File: src/rtl/fp_op_scheduler.sv
// fp_op_scheduler: shares one float ALU between two clients with
// round-robin grant, operand latching, ALU handshake and a watchdog.
module fp_op_scheduler #(
  parameter int P       = 23,
  parameter int E       = 8,
  parameter int N       = P + E + 1,
  parameter int TIMEOUT = 64
) (
  input  logic           clk,
  input  logic           rst_n,
  input  logic [1:0]     req_valid,
  output logic [1:0]     req_ready,
  input  logic [2*N-1:0] req_op_a,
  input  logic [2*N-1:0] req_op_b,
  input  logic [5:0]     req_op_code,
  input  logic [1:0]     req_mode_fp,
  input  logic [1:0]     req_round_mode,
  output logic [1:0]     rsp_valid,
  input  logic [1:0]     rsp_ready,
  output logic [N-1:0]   rsp_result,
  output logic [4:0]     rsp_flags,
  output logic           rsp_timeout,
  output logic [N-1:0]   alu_op_a,
  output logic [N-1:0]   alu_op_b,
  output logic [2:0]     alu_op_code,
  output logic           alu_mode_fp,
  output logic           alu_round_mode,
  output logic           alu_start,
  output logic           alu_ready_in,
  input  logic           alu_valid_out,
  input  logic           alu_ready_out,
  input  logic [N-1:0]   alu_result,
  input  logic [4:0]     alu_flags
);

  typedef enum logic [1:0] {
    S_IDLE,
    S_ISSUE,
    S_WAIT,
    S_RESP
  } state_t;

  localparam logic [7:0] WD_LAST  = 8'(TIMEOUT - 1);
  localparam logic [4:0] FLAG_INV = 5'b10000;

  state_t         state;
  logic           rr_ptr;
  logic           grant_id;
  logic [7:0]     wdog;
  logic [N-1:0]   op_a_q;
  logic [N-1:0]   op_b_q;
  logic [2:0]     op_code_q;
  logic           mode_fp_q;
  logic           round_mode_q;
  logic [N-1:0]   res_q;
  logic [4:0]     flags_q;
  logic           timeout_q;

  logic           grant;
  logic           any_req;
  logic           accept;
  logic           op_ok;
  logic           rsp_ack;
  logic [N-1:0]   sel_a;
  logic [N-1:0]   sel_b;
  logic [2:0]     sel_op;
  logic           sel_mode;
  logic           sel_rnd;

  assign any_req = |req_valid;
  assign accept  = |(req_valid & req_ready);
  assign rsp_ack = rsp_ready[grant_id];

  assign alu_op_a       = op_a_q;
  assign alu_op_b       = op_b_q;
  assign alu_op_code    = op_code_q;
  assign alu_mode_fp    = mode_fp_q;
  assign alu_round_mode = round_mode_q;
  assign rsp_result     = res_q;
  assign rsp_flags      = flags_q;
  assign rsp_timeout    = timeout_q;

  // Preferred client wins if valid, otherwise the other one
  always_comb begin
    grant = rr_ptr;
    if (!req_valid[rr_ptr]) grant = ~rr_ptr;
  end

  // Select the granted client's request fields
  always_comb begin
    sel_a    = grant ? req_op_a[2*N-1:N] : req_op_a[N-1:0];
    sel_b    = grant ? req_op_b[2*N-1:N] : req_op_b[N-1:0];
    sel_op   = grant ? req_op_code[5:3] : req_op_code[2:0];
    sel_mode = req_mode_fp[grant];
    sel_rnd  = req_round_mode[grant];
  end

  // Only add, sub, mul and div are sent to the ALU
  always_comb begin
    op_ok = 1'b0;
    unique case (sel_op)
      3'b000, 3'b001,
      3'b010, 3'b100: op_ok = 1'b1;
      default:        op_ok = 1'b0;
    endcase
  end

  // Handshake outputs from state, all forced low in reset
  always_comb begin
    req_ready    = '0;
    rsp_valid    = '0;
    alu_start    = 1'b0;
    alu_ready_in = 1'b0;
    if (rst_n) begin
      unique case (1'b1)
        (state == S_IDLE):  req_ready[grant] = any_req;
        (state == S_ISSUE): alu_start = alu_ready_out;
        (state == S_WAIT):  alu_ready_in = 1'b1;
        (state == S_RESP):  rsp_valid[grant_id] = 1'b1;
        default: ;
      endcase
    end
  end

  // Operation sequencer with latched request and response
  always_ff @(posedge clk or negedge rst_n) begin
    if (!rst_n) begin
      state        <= S_IDLE;
      rr_ptr       <= 1'b0;
      grant_id     <= 1'b0;
      wdog         <= '0;
      op_a_q       <= '0;
      op_b_q       <= '0;
      op_code_q    <= '0;
      mode_fp_q    <= 1'b0;
      round_mode_q <= 1'b0;
      res_q        <= '0;
      flags_q      <= '0;
      timeout_q    <= 1'b0;
    end else begin
      unique case (state)
        S_IDLE: begin
          if (accept) begin
            op_a_q       <= sel_a;
            op_b_q       <= sel_b;
            op_code_q    <= sel_op;
            mode_fp_q    <= sel_mode;
            round_mode_q <= sel_rnd;
            grant_id     <= grant;
            if (op_ok) begin
              state <= S_ISSUE;
            end else begin
              res_q     <= '0;
              flags_q   <= FLAG_INV;
              timeout_q <= 1'b0;
              state     <= S_RESP;
            end
          end
        end
        S_ISSUE: begin
          if (alu_ready_out) begin
            wdog  <= '0;
            state <= S_WAIT;
          end
        end
        S_WAIT: begin
          if (alu_valid_out) begin
            res_q     <= alu_result;
            flags_q   <= alu_flags;
            timeout_q <= 1'b0;
            state     <= S_RESP;
          end else if (wdog == WD_LAST) begin
            res_q     <= '0;
            flags_q   <= FLAG_INV;
            timeout_q <= 1'b1;
            state     <= S_RESP;
          end else begin
            wdog <= wdog + 8'd1;
          end
        end
        S_RESP: begin
          if (rsp_ack) begin
            rr_ptr <= ~grant_id;
            state  <= S_IDLE;
          end
        end
        default: state <= S_IDLE;
      endcase
    end
  end

endmodule

File: config.mk
export PLATFORM = ihp-sg13g2
export DESIGN_NAME = fp_op_scheduler
export DESIGN_NICKNAME = d
export VERILOG_FILES = /design/src/rtl/fp_op_scheduler.sv
export SDC_FILE = /design/constraint.sdc
export NUM_CORES = 1
export LEC_CHECK = 0
export BUFFER_PORTS_ARGS = -buffer_cell sg13g2_buf_2
export CORE_AREA = 35 35 183 186
export DETAILED_ROUTE_END_ITERATION = 16
export DIE_AREA = 0 0 218 221
export GPL_TIMING_DRIVEN = 0
export PLACE_DENSITY = 0.86
export SETUP_SLACK_MARGIN = 0.5
export SYNTH_ARGS = -nofsm -noshare
export SYNTH_HDL_FRONTEND = slang
export SYNTH_SLANG_ARGS = --single-unit
File: constraint.sdc
create_clock -name clk -period 1.5 [get_ports clk]
set_clock_uncertainty 0.1 [all_clocks]
set_input_delay 0.075 -clock clk [delete_from_list [all_inputs] [get_ports clk]]
set_output_delay 0.075 -clock clk [all_outputs]
set_load 0.01 [all_outputs]
File: ihp-sg13g2_excerpts/config.mk
# Excerpt of ihp-sg13g2/config.mk
# A value set with ?= is a default, which the design's own settings replace.
export DONT_USE_CELLS += \
sg13g2_lgcp_1 \
sg13g2_sighold \
sg13g2_slgcp_1 \
sg13g2_dfrbp_2
export MIN_ROUTING_LAYER    ?= Metal2
export MAX_ROUTING_LAYER    ?= Metal5
File: ihp-sg13g2_excerpts/tech.lef
# Excerpt of ihp-sg13g2/lef/sg13g2_tech.lef
LAYER Metal2
  TYPE ROUTING ;
  DIRECTION VERTICAL ;
  PITCH 0.48 ;
  WIDTH 0.20 ;
END Metal2
LAYER Metal3
  TYPE ROUTING ;
  DIRECTION HORIZONTAL ;
  PITCH 0.42 ;
  WIDTH 0.20 ;
END Metal3
LAYER Metal4
  TYPE ROUTING ;
  DIRECTION VERTICAL ;
  PITCH 0.48 ;
  WIDTH 0.20 ;
END Metal4
LAYER Metal5
  TYPE ROUTING ;
  DIRECTION HORIZONTAL ;
  PITCH 0.42 ;
  WIDTH 0.20 ;
END Metal5
# Excerpt of ihp-sg13g2/lef/sg13g2_stdcell.lef
SITE CoreSite
  CLASS CORE ;
  SIZE 0.48 BY 3.78 ;
END CoreSite
File: ihp-sg13g2_excerpts/setRC.tcl
# Excerpt of ihp-sg13g2/setRC.tcl
# Resistance in kohm and capacitance in pF, per um of wire. Final timing uses extracted values instead.
set_layer_rc -layer Metal2 -resistance 2.53519E-03 -capacitance 1.69121E-04
set_layer_rc -layer Metal3 -resistance 1.54329E-03 -capacitance 1.82832E-04
set_layer_rc -layer Metal4 -resistance 6.31424E-04 -capacitance 1.66454E-04
set_layer_rc -layer Metal5 -resistance 6.84051E-04 -capacitance 8.57431E-05
set_wire_rc -signal -resistance 2.07259E-03 -capacitance 1.73072E-04
set_wire_rc -clock -resistance 2.48603E-03 -capacitance 1.44812E-04
File: ihp-sg13g2_excerpts/cells.lib
/* Excerpt of the cell library that the flow read, with its values unchanged. It holds, for a
   selection of cell families, the type with the most total area after synthesis (run 1). It also
   covers part of the worst setup path after layout (run 1). Some of that path's arcs have their
   delay table, with only the index points near the path's slews and loads. Where several tables fit
   an arc's edges, the slowest sets its delay; tables that set no delay on this path are left out.
   Other cells, attributes and tables are omitted. */
/* ihp-sg13g2/lib/sg13g2_stdcell_typ_1p20V_25C.lib */
library (sg13g2_stdcell_typ_1p20V_25C) {
  delay_model : table_lookup;
  capacitive_load_unit (1,pf);
  leakage_power_unit : "1pW";
  time_unit : "1ns";
  voltage_unit : "1V";
  nom_temperature : 25;
  nom_voltage : 1.2;
  operating_conditions (sg13g2_stdcell_typ_1p20V_25C) {
    process : 1;
    temperature : 25;
    voltage : 1.2;
  }
  lu_table_template (TIMING_DELAY_7x7ds1) {
    variable_1 : input_net_transition;
    variable_2 : total_output_net_capacitance;
  }
  cell (sg13g2_a21o_1) {
    area : 12.7008;
    cell_leakage_power : 158.296;
    pin (X) {
      direction : "output";
      function : "((A1*A2)+B1)";
      max_capacitance : 0.3;
    }
    pin (A1) {
      direction : "input";
      capacitance : 0.00271758;
    }
    pin (A2) {
      direction : "input";
      capacitance : 0.00280734;
    }
    pin (B1) {
      direction : "input";
      capacitance : 0.00263163;
    }
  }
  cell (sg13g2_a22oi_1) {
    area : 10.8486;
    pin (Y) {
      direction : "output";
      function : "!((A1*A2)+(B1*B2))";
      max_capacitance : 0.3;
      timing () {
        related_pin : "B2";
        timing_sense : negative_unate;
        timing_type : combinational;
        when : "(A1 * !A2)";
        cell_rise (TIMING_DELAY_7x7ds1) {
          index_1 ("0.0186, 0.0966");
          index_2 ("0.001, 0.0234, 0.039");
          values ( \
            "0.0488768, 0.181292, 0.271338", \
            "0.0767183, 0.216653, 0.307048" \
          );
        }
      }
    }
    pin (A1) {
      direction : "input";
      capacitance : 0.00310361;
    }
    pin (A2) {
      direction : "input";
      capacitance : 0.00309569;
    }
    pin (B1) {
      direction : "input";
      capacitance : 0.00303787;
    }
    pin (B2) {
      direction : "input";
      capacitance : 0.00301539;
    }
  }
  cell (sg13g2_and2_1) {
    area : 9.072;
    cell_leakage_power : 137.61;
    pin (X) {
      direction : "output";
      function : "(A*B)";
      max_capacitance : 0.3;
    }
    pin (A) {
      direction : "input";
      capacitance : 0.00254256;
    }
    pin (B) {
      direction : "input";
      capacitance : 0.00253612;
    }
  }
  cell (sg13g2_and3_2) {
    area : 12.7008;
    pin (X) {
      direction : "output";
      function : "(A*B*C)";
      max_capacitance : 0.6;
      timing () {
        related_pin : "B";
        timing_sense : positive_unate;
        timing_type : combinational;
        cell_rise (TIMING_DELAY_7x7ds1) {
          index_1 ("0.0186, 0.0966");
          index_2 ("0.001, 0.0468, 0.078");
          values ( \
            "0.121094, 0.210044, 0.255274", \
            "0.153584, 0.242931, 0.288392" \
          );
        }
      }
    }
    pin (A) {
      direction : "input";
      capacitance : 0.00255446;
    }
    pin (B) {
      direction : "input";
      capacitance : 0.00252396;
    }
    pin (C) {
      direction : "input";
      capacitance : 0.00252784;
    }
  }
  cell (sg13g2_buf_1) {
    area : 7.2576;
    pin (X) {
      direction : "output";
      function : "A";
      max_capacitance : 0.3;
      timing () {
        related_pin : "A";
        timing_sense : positive_unate;
        timing_type : combinational;
        cell_fall (TIMING_DELAY_7x7ds1) {
          index_1 ("0.0186, 0.0966, 0.174");
          index_2 ("0.001, 0.0234");
          values ( \
            "0.0526983, 0.107891", \
            "0.0854813, 0.142136", \
            "0.105421, 0.163464" \
          );
        }
      }
    }
    pin (A) {
      direction : "input";
      capacitance : 0.00226339;
    }
  }
  cell (sg13g2_buf_16) {
    area : 45.36;
    pin (X) {
      direction : "output";
      function : "A";
      max_capacitance : 4.8;
      timing () {
        related_pin : "A";
        timing_sense : positive_unate;
        timing_type : combinational;
        cell_fall (TIMING_DELAY_7x7ds1) {
          index_1 ("0.0186, 0.0966");
          index_2 ("0.001, 0.3744");
          values ( \
            "0.0631229, 0.12956", \
            "0.100157, 0.167888" \
          );
        }
      }
    }
    pin (A) {
      direction : "input";
      capacitance : 0.0170499;
    }
  }
  cell (sg13g2_dfrbpq_1) {
    area : 48.9888;
    cell_leakage_power : 510.516;
    pin (Q) {
      direction : "output";
      function : "IQ";
      max_capacitance : 0.3;
      timing () {
        related_pin : "CLK";
        timing_sense : non_unate;
        timing_type : rising_edge;
        cell_rise (TIMING_DELAY_7x7ds1) {
          index_1 ("0.0186, 0.0966");
          index_2 ("0.001, 0.0234, 0.039");
          values ( \
            "0.156312, 0.221556, 0.264872", \
            "0.193883, 0.259702, 0.303134" \
          );
        }
      }
    }
    pin (CLK) {
      direction : "input";
      capacitance : 0.00276968;
    }
    pin (D) {
      direction : "input";
      capacitance : 0.00141962;
    }
    pin (RESET_B) {
      direction : "input";
      capacitance : 0.00508666;
    }
    ff (IQ,IQN) {
      clear : "RESET_B'";
      clocked_on : "CLK";
      next_state : "D";
    }
  }
  cell (sg13g2_mux2_1) {
    area : 18.144;
    cell_leakage_power : 246.339;
    pin (X) {
      direction : "output";
      function : "(!S*A0)+(S*A1)";
      max_capacitance : 0.3;
    }
    pin (A0) {
      direction : "input";
      capacitance : 0.00278055;
    }
    pin (A1) {
      direction : "input";
      capacitance : 0.00288461;
    }
    pin (S) {
      direction : "input";
      capacitance : 0.00505031;
    }
  }
  cell (sg13g2_nand3b_1) {
    area : 12.7008;
    pin (Y) {
      direction : "output";
      function : "!(!A_N*B*C)";
      max_capacitance : 0.3;
      timing () {
        related_pin : "B";
        timing_sense : negative_unate;
        timing_type : combinational;
        cell_rise (TIMING_DELAY_7x7ds1) {
          index_1 ("0.0186, 0.0966, 0.174");
          index_2 ("0.001, 0.0234, 0.039");
          values ( \
            "0.0291764, 0.0932452, 0.136665", \
            "0.0570372, 0.136611, 0.18119", \
            "0.0722879, 0.171515, 0.220624" \
          );
        }
      }
    }
    pin (A_N) {
      direction : "input";
      capacitance : 0.00222256;
    }
    pin (B) {
      direction : "input";
      capacitance : 0.00297309;
    }
    pin (C) {
      direction : "input";
      capacitance : 0.00298984;
    }
  }
  cell (sg13g2_o21ai_1) {
    area : 9.072;
    pin (Y) {
      direction : "output";
      function : "!((A1+A2)*B1)";
      max_capacitance : 0.3;
      timing () {
        related_pin : "B1";
        timing_sense : negative_unate;
        timing_type : combinational;
        when : "(!A1 * A2)";
        cell_fall (TIMING_DELAY_7x7ds1) {
          index_1 ("0.0186, 0.0966");
          index_2 ("0.001, 0.0234");
          values ( \
            "0.0305325, 0.125421", \
            "0.0513187, 0.164905" \
          );
        }
      }
    }
    pin (A1) {
      direction : "input";
      capacitance : 0.00337155;
    }
    pin (A2) {
      direction : "input";
      capacitance : 0.0033406;
    }
    pin (B1) {
      direction : "input";
      capacitance : 0.00320963;
    }
  }
}
* After elaboration in Yosys (flattened, before gate mapping) *
Cells that the tools add are included.

storage, ports and cells
  flip-flop bits (word level) = 119
  input port bits = 183
  word-level logic and storage cells = 101

operators by class
  add/subtract/negate cells = 1
  order comparisons = 5
  equality and inequality tests = 14
  mux-type cells = 51
  bitwise gates (word level) = 4
  reduce and logical (&&, ||, !) cells = 14

operators by type and width
  operator             count
  $mux 32              6
  $pmux 32 s2          1
  $mux 8               3
  $mux 1               20
  $mux 2               10
  $mux 5               4
  $pmux 8 s2           1
  $ne 2x2->1 const B   6
  $reduce_and 4->1     3
  $pmux 5 s2           1
  $add 8x1->8 const B  1
  $eq 8x6->1 const B   1
  $pmux 2 s4           1
  $lt 1x2->1 const B   3
  $and 2x2->2          2
  $eq 2x2->1 const B   2
  $reduce_and 2->1     2
  $reduce_bool 2->1    2
  $reduce_or 2->1      2
  $reduce_or 4->1      1
  $eq 3x1->1 const B   1
  $eq 3x2->1 const B   1
  $eq 3x3->1 const B   1
  $logic_not 3->1      1
  other kinds (9)      13

* Longest topological paths before layout *
Gate-level depths: netlist (run 1).

  depth after elaboration = 14
  mapped depth = 9

* Worst setup path after synthesis (run 1) *
No wires, ideal clock.

  kind = register -> register
  start = register wdog[0]
  end = register flags_q[0], in the netlist rsp_flags[0]
  library setup time = 0.119 ns
  arrival time = 1.095 ns
  required time = 1.281 ns
  path slack = 0.186 ns
  cell stages (with the launch flop) = 10
  cell sequence = dfrbpq_1 buf_8 and3_2 buf_8 nand4_1 nand3b_1 o21ai_1 buf_8 buf_16 a21o_1

on the way
  word-level cells in the longest chain between the ends = 3

ends and longest elaborated chain
  item                        RTL line  RTL
  start, declared             49        logic [7:0] wdog;
  start signal, assigned      178       wdog <= wdog + 8'd1;
  $eq 8x6->1                  172       end else if (wdog == WD_LAST) begin
  $ne 3x2->1 (no line)        -
  $reduce_and 4->1 (no line)  -
  end signal, assigned        169       flags_q <= alu_flags;
  end, declared               56        logic [4:0] flags_q;

Every way passes these cells.
A chain may end at the register's enable or synchronous reset.

* Worst setup path after layout (run 1) *
  start = register wdog[0]
  end = register flags_q[4], in the netlist rsp_flags[4]

The elaborated chain is that of the path after synthesis.

* Cells and area after synthesis (run 1), for the excerpt's cell types *
cells by type
  cell                           count  total area (µm²)
  dfrbpq_1                       119    5829.7
  mux2_1                         140    2540.2
  a21o_1                         38     482.6
  and2_1                         46     417.3
  buf_16                         4      181.4
  o21ai_1                        16     145.2
  buf_1                          18     130.6
  and3_2                         2      25.4
  a22oi_1                        2      21.7
  nand3b_1                       1      12.7
  types not in the excerpt (20)  58     571.5
  total                          444    10358.3

* Cell delays on the worst setup path of the routed design (run 1) *
Loads are pin plus wire capacitance. Wire resistance can move a delay away from a plain table lookup.

launch
  kind = register -> register
  clock arrival at the launching flip-flop = 0.3718 ns

arc by arc
  cell      pins      edge in and out  input wire delay (ns)  slew at the input (ns)  load capacitance (pF)  arc delay (ns)
  dfrbpq_1  CLK to Q  rise to rise     0.0000                 0.0290                  0.0163                 0.2058
  buf_8     A to X    rise to rise     0.0003                 0.0742                  0.0148                 0.0883
  and3_2    B to X    rise to rise     0.0002                 0.0234                  0.0154                 0.1510
  buf_8     A to X    rise to rise     0.0003                 0.0570                  0.0247                 0.0838
  nand4_1   A to Y    rise to fall     0.0005                 0.0270                  0.0037                 0.0817
  buf_2     A to X    fall to fall     0.0000                 0.0952                  0.0228                 0.1262
  nand3b_1  B to Y    fall to rise     0.0008                 0.0484                  0.0066                 0.0574
  o21ai_1   B1 to Y   rise to fall     0.0001                 0.0486                  0.0208                 0.1284
  buf_1     A to X    fall to fall     0.0006                 0.1509                  0.0057                 0.1116
  buf_1     A to X    fall to fall     0.0001                 0.0314                  0.0024                 0.0617
  buf_1     A to X    fall to fall     0.0000                 0.0186                  0.0093                 0.0732
  buf_2     A to X    fall to fall     0.0002                 0.0376                  0.0141                 0.0874
  buf_8     A to X    fall to fall     0.0002                 0.0340                  0.0377                 0.0832
  buf_16    A to X    fall to fall     0.0004                 0.0291                  0.0388                 0.0748
  a22oi_1   B2 to Y   fall to rise     0.0005                 0.0233                  0.0118                 0.1145

at the end point
  arrival time = 1.9053 ns
  required time = 1.6164 ns
  path slack = -0.2889 ns

==> results of run 1 <==
==> power by group <==
part / switching [mW] / internal (mW) / total, mW
clock: 1.55 / 3.19 / 4.74
sequential: 0.801 / 6.16 / 6.96
combinational: 3.14 / 4.60 / 7.73
==> logic make-up after synthesis <==
group                  after synthesis  synth area share (%)
AO/OA/AOI/OAI                       64                  7.18
flip-flops                         119                  56.3
multiplexers                       140                  24.5
AND/OR/NAND/NOR                     86                  7.60
buffers and inverters               35                  4.41
==> worst max-delay path: stages, from the launching register on <==
cell,delay (ns)
dfrbpq_1,0.21
buf_8,0.09
and3_2,0.15
buf_8,0.08
nand4_1,0.08
buf_2,0.13
nand3b_1,0.06
o21ai_1,0.13
buf_1,0.11
buf_1,0.06
buf_1,0.07
buf_2,0.09
buf_8,0.08
buf_16,0.07
a22oi_1,0.11
==> flip-flops by register name, summed over array words and instances (netlist names) <==
register / count
alu_op_code: 3
rsp_flags: 5
wdog: 8
rsp_result: 32
alu_op_b: 32
alu_op_a: 32
state: 2
rr_ptr: 1
alu_mode_fp: 1
alu_round_mode: 1
rsp_timeout: 1
grant_id: 1
==> cells in the final DEF (no fill, tap or decap), types with 2 or more instances in the layout <==
cell type	instances
buf_8	75
a21o_1	38
mux2_1	139
a22oi_1	2
nand2b_2	3
nand2_1	4
buf_2	307
nor2b_2	3
buf_1	60
and2_1	43
nand3_1	3
buf_4	3
nor2b_1	2
nand2_2	5
and3_2	2
nor2_2	4
dfrbpq_2	3
dfrbpq_1	116
dlygate4sd3_1	179
inv_1	14
a21oi_1	3
and2_2	4
buf_16	68
a21oi_2	2
nor2_1	6
o21ai_1	16
a221oi_1	3
==> synthesized netlist by cell type <==
master,number,share of area [%]
a21oi_2,1,0.14
nand3b_1,1,0.12
buf_2,3,0.26
buf_16,4,1.8
nor2b_1,4,0.35
nand2b_1,3,0.26
a21o_1,38,4.7
dfrbpq_1,119,56
nand4_1,1,0.11
a22oi_1,2,0.21
nor2_2,1,0.11
and4_2,1,0.16
buf_1,18,1.3
inv_1,6,0.32
nand3_1,3,0.26
and3_2,2,0.25
or2_1,1,0.088
and2_2,1,0.11
o21ai_1,16,1.4
mux2_1,140,25
a221oi_1,3,0.42
nor2b_2,1,0.12
a21oi_1,4,0.35
buf_8,3,0.68
and2_1,46,4.0
nor2_1,9,0.63
buf_4,1,0.14
nor4_2,1,0.21
nor3_1,2,0.18
nand2_1,9,0.63
==> metrics by stage <==
step           cells  hold slack (ns)  total power [mW]  worst slack, ns  cell area [µm²]
2_1_floorplan    444           0.0720              9.12            0.213            10800
3_3_place_gp     739            0.158              10.8            -1.01            13400
3_5_place_dp     785            0.166              11.1           -0.791            13800
4_1_cts         1085          -0.0322              17.2           0.0256            20000
5_1_grt         1116           0.0511              19.8           -0.340            21100
6_report        1116           0.0532              19.4           -0.289            21100
==> timing repair <==
| action | 4_1_cts | 5_1_grt |
|---|---|---|
| cloned | 0 | 0 |
| endpoints found under the hold margin | 116 | 0 |
| pin swaps | 14 | 14 |
| setup buffers | 62 | 31 |
| resized for setup | 146 | 78 |
| setup endpoints to repair | 125 | 125 |
| hold buffers | 179 | 0 |
==> worst max-delay path by stage <==
stage               startpoint             end  cells after the start
global placement         rst_n  rsp_result[11]                      7
detailed placement       rst_n    alu_op_b[31]                     11
CTS                   state[1]    req_ready[0]                      9
global route           wdog[0]    rsp_flags[4]                     14
floorplan              wdog[0]    rsp_flags[0]                      9
finish                 wdog[0]    rsp_flags[4]                     14
==> final cells by class <==
class                   count  area [µm²]  share of cell area, %
plain buffers              29         962                   4.56
clock buffers              50        1510                   7.16
clock inverters             9        49.0                  0.232
inverters                   6        34.5                  0.163
multi-input cells         290        4140                   19.6
flip-flops and latches    119        5840                   27.7
repair buffers            613        8570                   40.6
==> per-layer routing <==
layer	global-route usage (%)	up-vias	share of wire (%)
Metal1	-	3010	-
Metal2	34.2	4057	45
Metal3	19.3	975	39
Metal4	1.91	22	16
Metal5	0	-	0.31
==> results.yml, run 1 <==
cts:
  numCtsBuffers: 49
  htree_levels: 5
  clk_pin_slew_worst_paths_ns: 0.03
  root_buffer: "buf_8"
  worstSkewPairLatency_ns: 0.37
  cts.path.max_buffers: 3
  cts_tree: "done"
  cts_sinks: 119
sta:
  hold_viol_final: 0
  rsz0062_at_grt: "true"
  layout_setup_ws_ns: -0.289
  setup-tns-final_ns: -11.45
  layout_min_cycle_time_ns: 1.79
  min_period_over_period_pct: 119
  worstMarginPinSlew_ns: 0.350
  drv_fanout: 1
  drv_slew: 0
  fmax_mhz: 559
  relSlewSlack_pct: 86.1
  finalSetupViolCount: 102
drt:
  via_count: 8064
  routed-wl-metal4_um: 9910
  wl_metal3_um: 24200
  routed_via_density: 7.23
  detail_route.wirelength_um: 62300
  drt_iter0_markers: 1160
  drc: 0
  antenna_left: 0
  wl_metal2_um: 28000
  wl_per_cell_um: 55.8
  firstDrtPassIters: 5
layout:
  antenna_cells: 0
  drive_gt1_share_pct: 43.4
  finish.utilization_pct: 96.8
  syn_to_final_growth_pct: 104
  fin_nets: 1291
  fillers: 220
setup_path:
  reg2reg_to: "rsp_flags[4]"
  reg2reg_from: "wdog[0]"
  required_ns: 1.62
  crit_arrival_ns: 1.91
  r2r_slack_ns: -0.29
  cp-end-kind: "register"
  worstPathMaxFanout: 8
  crit_type: "register to register"
  start_kind: "register"
  r2r_cells: 14
floorplan:
  taps: 0
  dieArea_um2: 48200
  core_region_area_um2: 21800
  die_h_um: 221
  die_w_um: 218
  start_util_pct: 47.5
  io_pins: 296
  rows: 39
synthesis:
  synth-seq-area-share_pct: 56.3
  synth.cell_area_um2: 10400
  synth.net_count: 627
  yosys_warnings: 1
  avgSynthCellArea_um2: 23.3
  netlist_instances: 444
  synth_cell_type_count: 30
  ys_ff_latch: 119
job:
  drv_cap: 0
placement:
  routabilityCongestion: 0.648
  io_buffers: 295
  dp_hpwl_um: 27100
global_route:
  grt_usage_pct: 13.4
  gr-total-overflow: 0
  grt_max_degree: 17
  antenna_found_initial: 0
  grt_pass1_vias: 7254
  grt_pass1_wl_um: 68900
power:
  ir_drop_uv: 7850
  p_per_area_nw_per_um2: 921
  p_leak_nw: 410
status:
  status: "finished, violations left"
  violations: "max-fanout violations, negative setup slack"
min_path:
  hp-class: "input port to async pin"
No activity file was read; power rests on OpenSTA's default activity.
==> run 2: changes to the inputs <==
Settings changed: RECOVER_POWER set to 50, SETUP_SLACK_MARGIN 0.5 to unset.
==> run 2 against run 1 <==
- hold slack better by 0.0022 ns
- die area stayed put
- register-to-register slack better by 0.29 ns
- final cell count is 6.6% lower
- final area is 13% lower
- non-clock buffer count is 73 lower
- via count is 19% lower
- first-iteration DRC count is 48% lower
- worst setup slack better by 0.29 ns
- largest cell class unchanged
- critical endpoint is now rsp_result[8]
- largest power group is now sequential cells
- the run still ends with max-fanout violations, negative setup slack unresolved
- critical path type unchanged
- sequential cell count stayed put
- sequential power is 3.6% lower
==> results.yml, run 2 (synthesis gave the netlist of run 1 again) <==
status:
  status: "finished, violations left"
  violations: "max-fanout violations, negative setup slack"
sta:
  worstMarginPinSlew_ns: 0.270
  drv_fanout: 1
  layout_min_cycle_time_ns: 1.50
  layout_setup_ws_ns: -0.00162
  finalSetupViolCount: 1
  rsz0062_at_grt: "true"
  fmax_mhz: 666
  relSlewSlack_pct: 89.2
  hold_viol_final: 0
  drv_slew: 0
  min_period_over_period_pct: 100
  setup-tns-final_ns: -0.00162
power:
  p_per_area_nw_per_um2: 883
  ir_drop_uv: 14800
  switching_share_pct: 25.3
  p_leak_nw: 456
  power.total_mw: 16.1
  pwr-share-seq_pct: 41.6
  power_frac_clock_pct: 27.9
  p_switching_mw: 4.08
  combPwrFrac_pct: 30.5
  power.internal_mw: 12.1
setup_path:
  worstPathMaxFanout: 8
  required_ns: 1.64
  crit_type: "register to register"
  r2r_cells: 11
  crit_arrival_ns: 1.65
  start_kind: "register"
  cp-end-kind: "register"
  r2r_slack_ns: -0.002
global_route:
  antenna_found_initial: 0
  grt_pass1_vias: 6388
  grt_pass1_wl_um: 58800
  gr-total-overflow: 0
  grt_usage_pct: 11.4
  grt_max_degree: 17
cts:
  cts_sinks: 119
  numCtsBuffers: 49
  worstSkewPairLatency_ns: 0.36
  cts.path.max_buffers: 3
  htree_levels: 5
  clk_pin_slew_worst_paths_ns: 0.03
  cts_tree: "done"
  root_buffer: "buf_8"
drt:
  routed_via_density: 6.29
  via_count: 6556
  detail_route.wirelength_um: 45100
  wl_per_cell_um: 43.3
  antenna_left: 0
  drt_iter0_markers: 603
  firstDrtPassIters: 4
  drc: 0
floorplan:
  die_h_um: 221
  core_region_area_um2: 21800
  rows: 39
  taps: 0
  dieArea_um2: 48200
  die_w_um: 218
  io_pins: 296
  start_util_pct: 47.5
layout:
  fin_nets: 1218
  syn_to_final_growth_pct: 76.5
  mostFrequentLayoutCells: "buf_2 (213), dlygate4sd3_1 (185), buf_1 (143), mux2_1 (140), dfrbpq_1 (115)"
  finish.utilization_pct: 83.9
  final_common_cell: "buf_2"
  final_cell_area_um2: 18300
  antenna_cells: 0
  drive_gt1_share_pct: 29.3
placement:
  post_dp_cell_area_um2: 13400
  io_buffers: 295
  routabilityCongestion: 0.608
  dp_hpwl_um: 26800
min_path:
  hp-class: "input port to async pin"
job:
  drv_cap: 0
[run 2: cell types whose count changed in the layout (fill, tap and decap cells not counted), sizes merged]
cell	previous run	this run
buf	513	433
dlygate4sd3	179	185
[run 2: layout make-up]
class | instances | area [µm²]
Buffer | 25 | 392
Clock inverter | 9 | 49.0
Sequential cell | 119 | 5840
Clock buffer | 49 | 1500
Multi-Input combinational cell | 290 | 4090
Fill cell | 662 | 3510
Timing Repair Buffer | 544 | 6380
Inverter | 6 | 32.7
[run 2: final timing paths]
| check | start | end |
|---|---|---|
| setup / recovery | rr_ptr | rsp_result[8] |
| max in group asynchronous | rst_n | alu_op_a[15] |
| min in group clk | alu_flags[4] | rsp_flags[4] |
| hold / removal | rst_n | alu_op_code[2] |
| setup reg to reg | rr_ptr | rsp_result[8] |
| hold reg to reg | rsp_flags[4] | rsp_flags[4] |
[run 2: power groups by stage]
stage / Combinational [mW] / Clock (mW) / Sequential, mW
after floorplan: 2.02 / 0 / 6.79
after global placement: 3.93 / 0 / 6.59
after detailed placement: 4.16 / 0 / 6.62
after CTS: 4.76 / 4.44 / 6.62
after global routing: 5.23 / 4.67 / 6.79
final: 4.93 / 4.50 / 6.71
[run 2: repair_timing]
item | 4_1_cts | 5_1_grt
pin swaps | 4 | 18
hold buffers | 172 | 13
setup buffers | 14 | 4
endpoints found under the hold margin | 123 | 13
setup endpoints to repair | 111 | 87
gates resized for setup | 53 | 27
[run 2: worst max-delay path: stages (launching register included)]
cell and delay [ns]:
dfrbpq_2 0.21, nand2b_1 0.10, buf_1 0.11, and4_2 0.11, nor4_2 0.14, o21ai_1 0.09, buf_2 0.10, buf_8 0.08
buf_16 0.08, buf_16 0.07, buf_16 0.07, a21o_1 0.13
[run 2: through the flow]
step | hold slack [ns] | cells | worst slack [ns]
final | 0.0554 | 1042 | -0.00162
after global routing | 0.0680 | 1042 | -0.0604
after CTS | -0.0977 | 1027 | -0.0193
after detailed placement | 0.161 | 785 | -1.01
after global placement | 0.155 | 739 | -1.28
after floorplan | 0.0720 | 444 | 0.186
[run 2: per-layer routing]
layer	track usage [%]	vias up	part of all wire (%)	routed length, µm
Metal5	0	-	0	0
Metal4	1.34	0	7.7	3480
Metal1	-	2866	-	-
Metal3	16.1	344	39	17600
Metal2	29.9	3346	53	24000
==> run 3: changes to the inputs <==
Settings changed: CORE_AREA 35 35 183 186 to 35 35 178 181, DIE_AREA 0 0 218 221 to 0 0 213 216, PLACE_DENSITY 0.86 to 0.91.
Clock period 1.5 ns to 1.87 ns, I/O delays scaled along.
==> run 3 against run 2 <==
- the run still ends with max-fanout violations, negative setup slack unresolved
- core utilization up 5.3 points
- wire length grew 7.8%
- global-route usage up 1.2 points
- first-iteration DRC count up 21%
- sequential share of layout area is 0.87 points higher
- hold slack got worse by 0.043 ns
- non-clock buffer count fell by 19
- critical path depth down 4
- combinational power shrank 22%
- critical endpoint is now req_ready[1]
- largest cell class unchanged
- highest routed layer is now Metal5
==> results.yml, run 3 (synthesis gave the netlist of run 1 again) <==
sta:
  drv_slew: 0
  finalSetupViolCount: 1
  layout_min_cycle_time_ns: 1.91
  worstMarginPinSlew_ns: 0.324
  whs_ns: 0.0123
  fmax_mhz: 522
  drv_fanout: 1
  layout_setup_ws_ns: -0.0449
  hold_viol_final: 0
  min_period_over_period_pct: 102
  relSlewSlack_pct: 87.1
cts:
  cts_sinks: 119
  clk_pin_slew_worst_paths_ns: 0.03
  worstSkewPairLatency_ns: 0.36
  htree_levels: 5
  numCtsBuffers: 49
  cts.path.max_buffers: 3
  cts_tree: "done"
  root_buffer: "buf_8"
setup_path:
  critPathMaxStageDelay_ns: 0.28
  r2r_cells: 9
  critPathTopFamily: "buffers and inverters"
  crit_arrival_ns: 1.72
  critical_path.cell_chain: "nand2b_1 -> and2_1 -> buf_1 -> buf_2 -> nand2_1 -> inv_1 -> buf_2"
  cp_slowest_cell: "and2_1"
  path_common_cell: "buf_2"
  r2r_slack_ns: 0.02
  cp_num_buf_inv: 4
  crit_type: "register to primary output"
  reg2reg_from: "rr_ptr"
  start_kind: "register"
  reg2reg_to: "rsp_result[3]"
  cp-end-kind: "primary output"
  required_ns: 1.68
  worstPathMaxFanout: 8
layout:
  drive_gt1_share_pct: 29.3
  mostFrequentLayoutCells: "buf_2 (232), dlygate4sd3_1 (180), mux2_1 (140), buf_1 (128), dfrbpq_1 (119)"
  final_common_cell: "buf_2"
  syn_to_final_growth_pct: 71.6
  finish.utilization_pct: 89.1
  fin_nets: 1199
  antenna_cells: 0
drt:
  via_count: 6891
  wl_metal2_um: 22300
  drt_iter0_markers: 732
  wl_per_cell_um: 47.5
  wl_metal3_um: 21500
  detail_route.wirelength_um: 48600
  antenna_left: 0
  drc: 0
  routed_via_density: 6.74
  firstDrtPassIters: 5
  routed-wl-metal4_um: 4770
power:
  power.total_mw: 13.0
  p_per_area_nw_per_um2: 730
  p_leak_nw: 370
  ir_drop_uv: 10100
floorplan:
  start_util_pct: 52.0
  rows: 37
  io_pins: 296
  die_h_um: 216
  dieArea_um2: 46000
  taps: 0
  core_region_area_um2: 19900
  die_w_um: 213
global_route:
  antenna_found_initial: 0
  grt_max_degree: 17
  gr-total-overflow: 0
  grt_usage_pct: 12.6
  grt_pass1_wl_um: 62200
  grt_pass1_vias: 6610
placement:
  io_buffers: 295
  routabilityCongestion: 0.628
  dp_hpwl_um: 27600
  pre_cts_slack_ns: -0.0394
min_path:
  hold_depth: 3
  hp-start: "req_op_a[29]"
  hp-class: "input port to register"
  min_to: "alu_op_a[29]"
job:
  drv_cap: 0
status:
  status: "finished, violations left"
  violations: "max-fanout violations, negative setup slack"
## run 3: repair_timing
| item | in CTS | in global routing |
|---|---|---|
| hold buffers | 169 | 11 |
| setup endpoints to repair | 1 | 11 |
| hold endpoints to repair | 117 | 11 |
| setup buffers | 0 | 1 |
| pin swaps | 0 | 1 |
| resized for setup | 4 | 8 |
## run 3: final cells by class
class,count,area (µm²)
buffer,28,419
clock buffer,49,1500
clock inverter,9,49.0
fill,493,2170
inverter,6,32.7
multi-input combinational,290,4080
sequential,119,5830
timing repair buffer,522,5860
## run 3: metrics by stage
| step | instances | setup TNS (ns) | instance area (µm²) |
|---|---|---|---|
| finish | 1023 | -0.0449 | 17800 |
| global route | 1023 | -0.617 | 17800 |
| CTS | 1012 | 0 | 17700 |
| detailed placement | 785 | -0.237 | 13400 |
| global placement | 739 | -80.84 | 13000 |
| floorplan | 444 | 0 | 10400 |
## run 3: worst register-to-register path, stage by stage (launching register included)
cell	delay, ns
dfrbpq_1	0.21
nand2b_1	0.15
a221oi_1	0.25
nor4_2	0.09
o21ai_1	0.20
buf_8	0.13
buf_2	0.14
buf_16	0.10
buf_1	0.17
a21o_1	0.17
## run 3: how the worst max path moves through the flow
| stage | from | endpoint | cells past startpoint |
|---|---|---|---|
| 2_1_floorplan | wdog[0] | rsp_flags[0] | 9 |
| 4_1_cts | state[0] | req_ready[0] | 9 |
| 3_5_place_dp | rst_n | rsp_result[3] | 11 |
| 3_3_place_gp | rst_n | alu_op_b[21] | 6 |
| 5_1_grt | rr_ptr | req_ready[1] | 7 |
| 6_report | rr_ptr | req_ready[1] | 7 |
## run 3: per-layer routing
metal	track usage (%)	share of wire, %	vias up
Metal5	0	0.064	-
Metal2	29.7	46	3509
Metal3	19.9	44	553
Metal4	1.62	9.8	8
Metal1	-	-	2821
## run 3: power by group
group          switching, mW  internal [mW]
Sequential             0.511           4.93
Clock                   1.13           2.55
Combinational           1.86           2.00
Total                   3.50           9.48
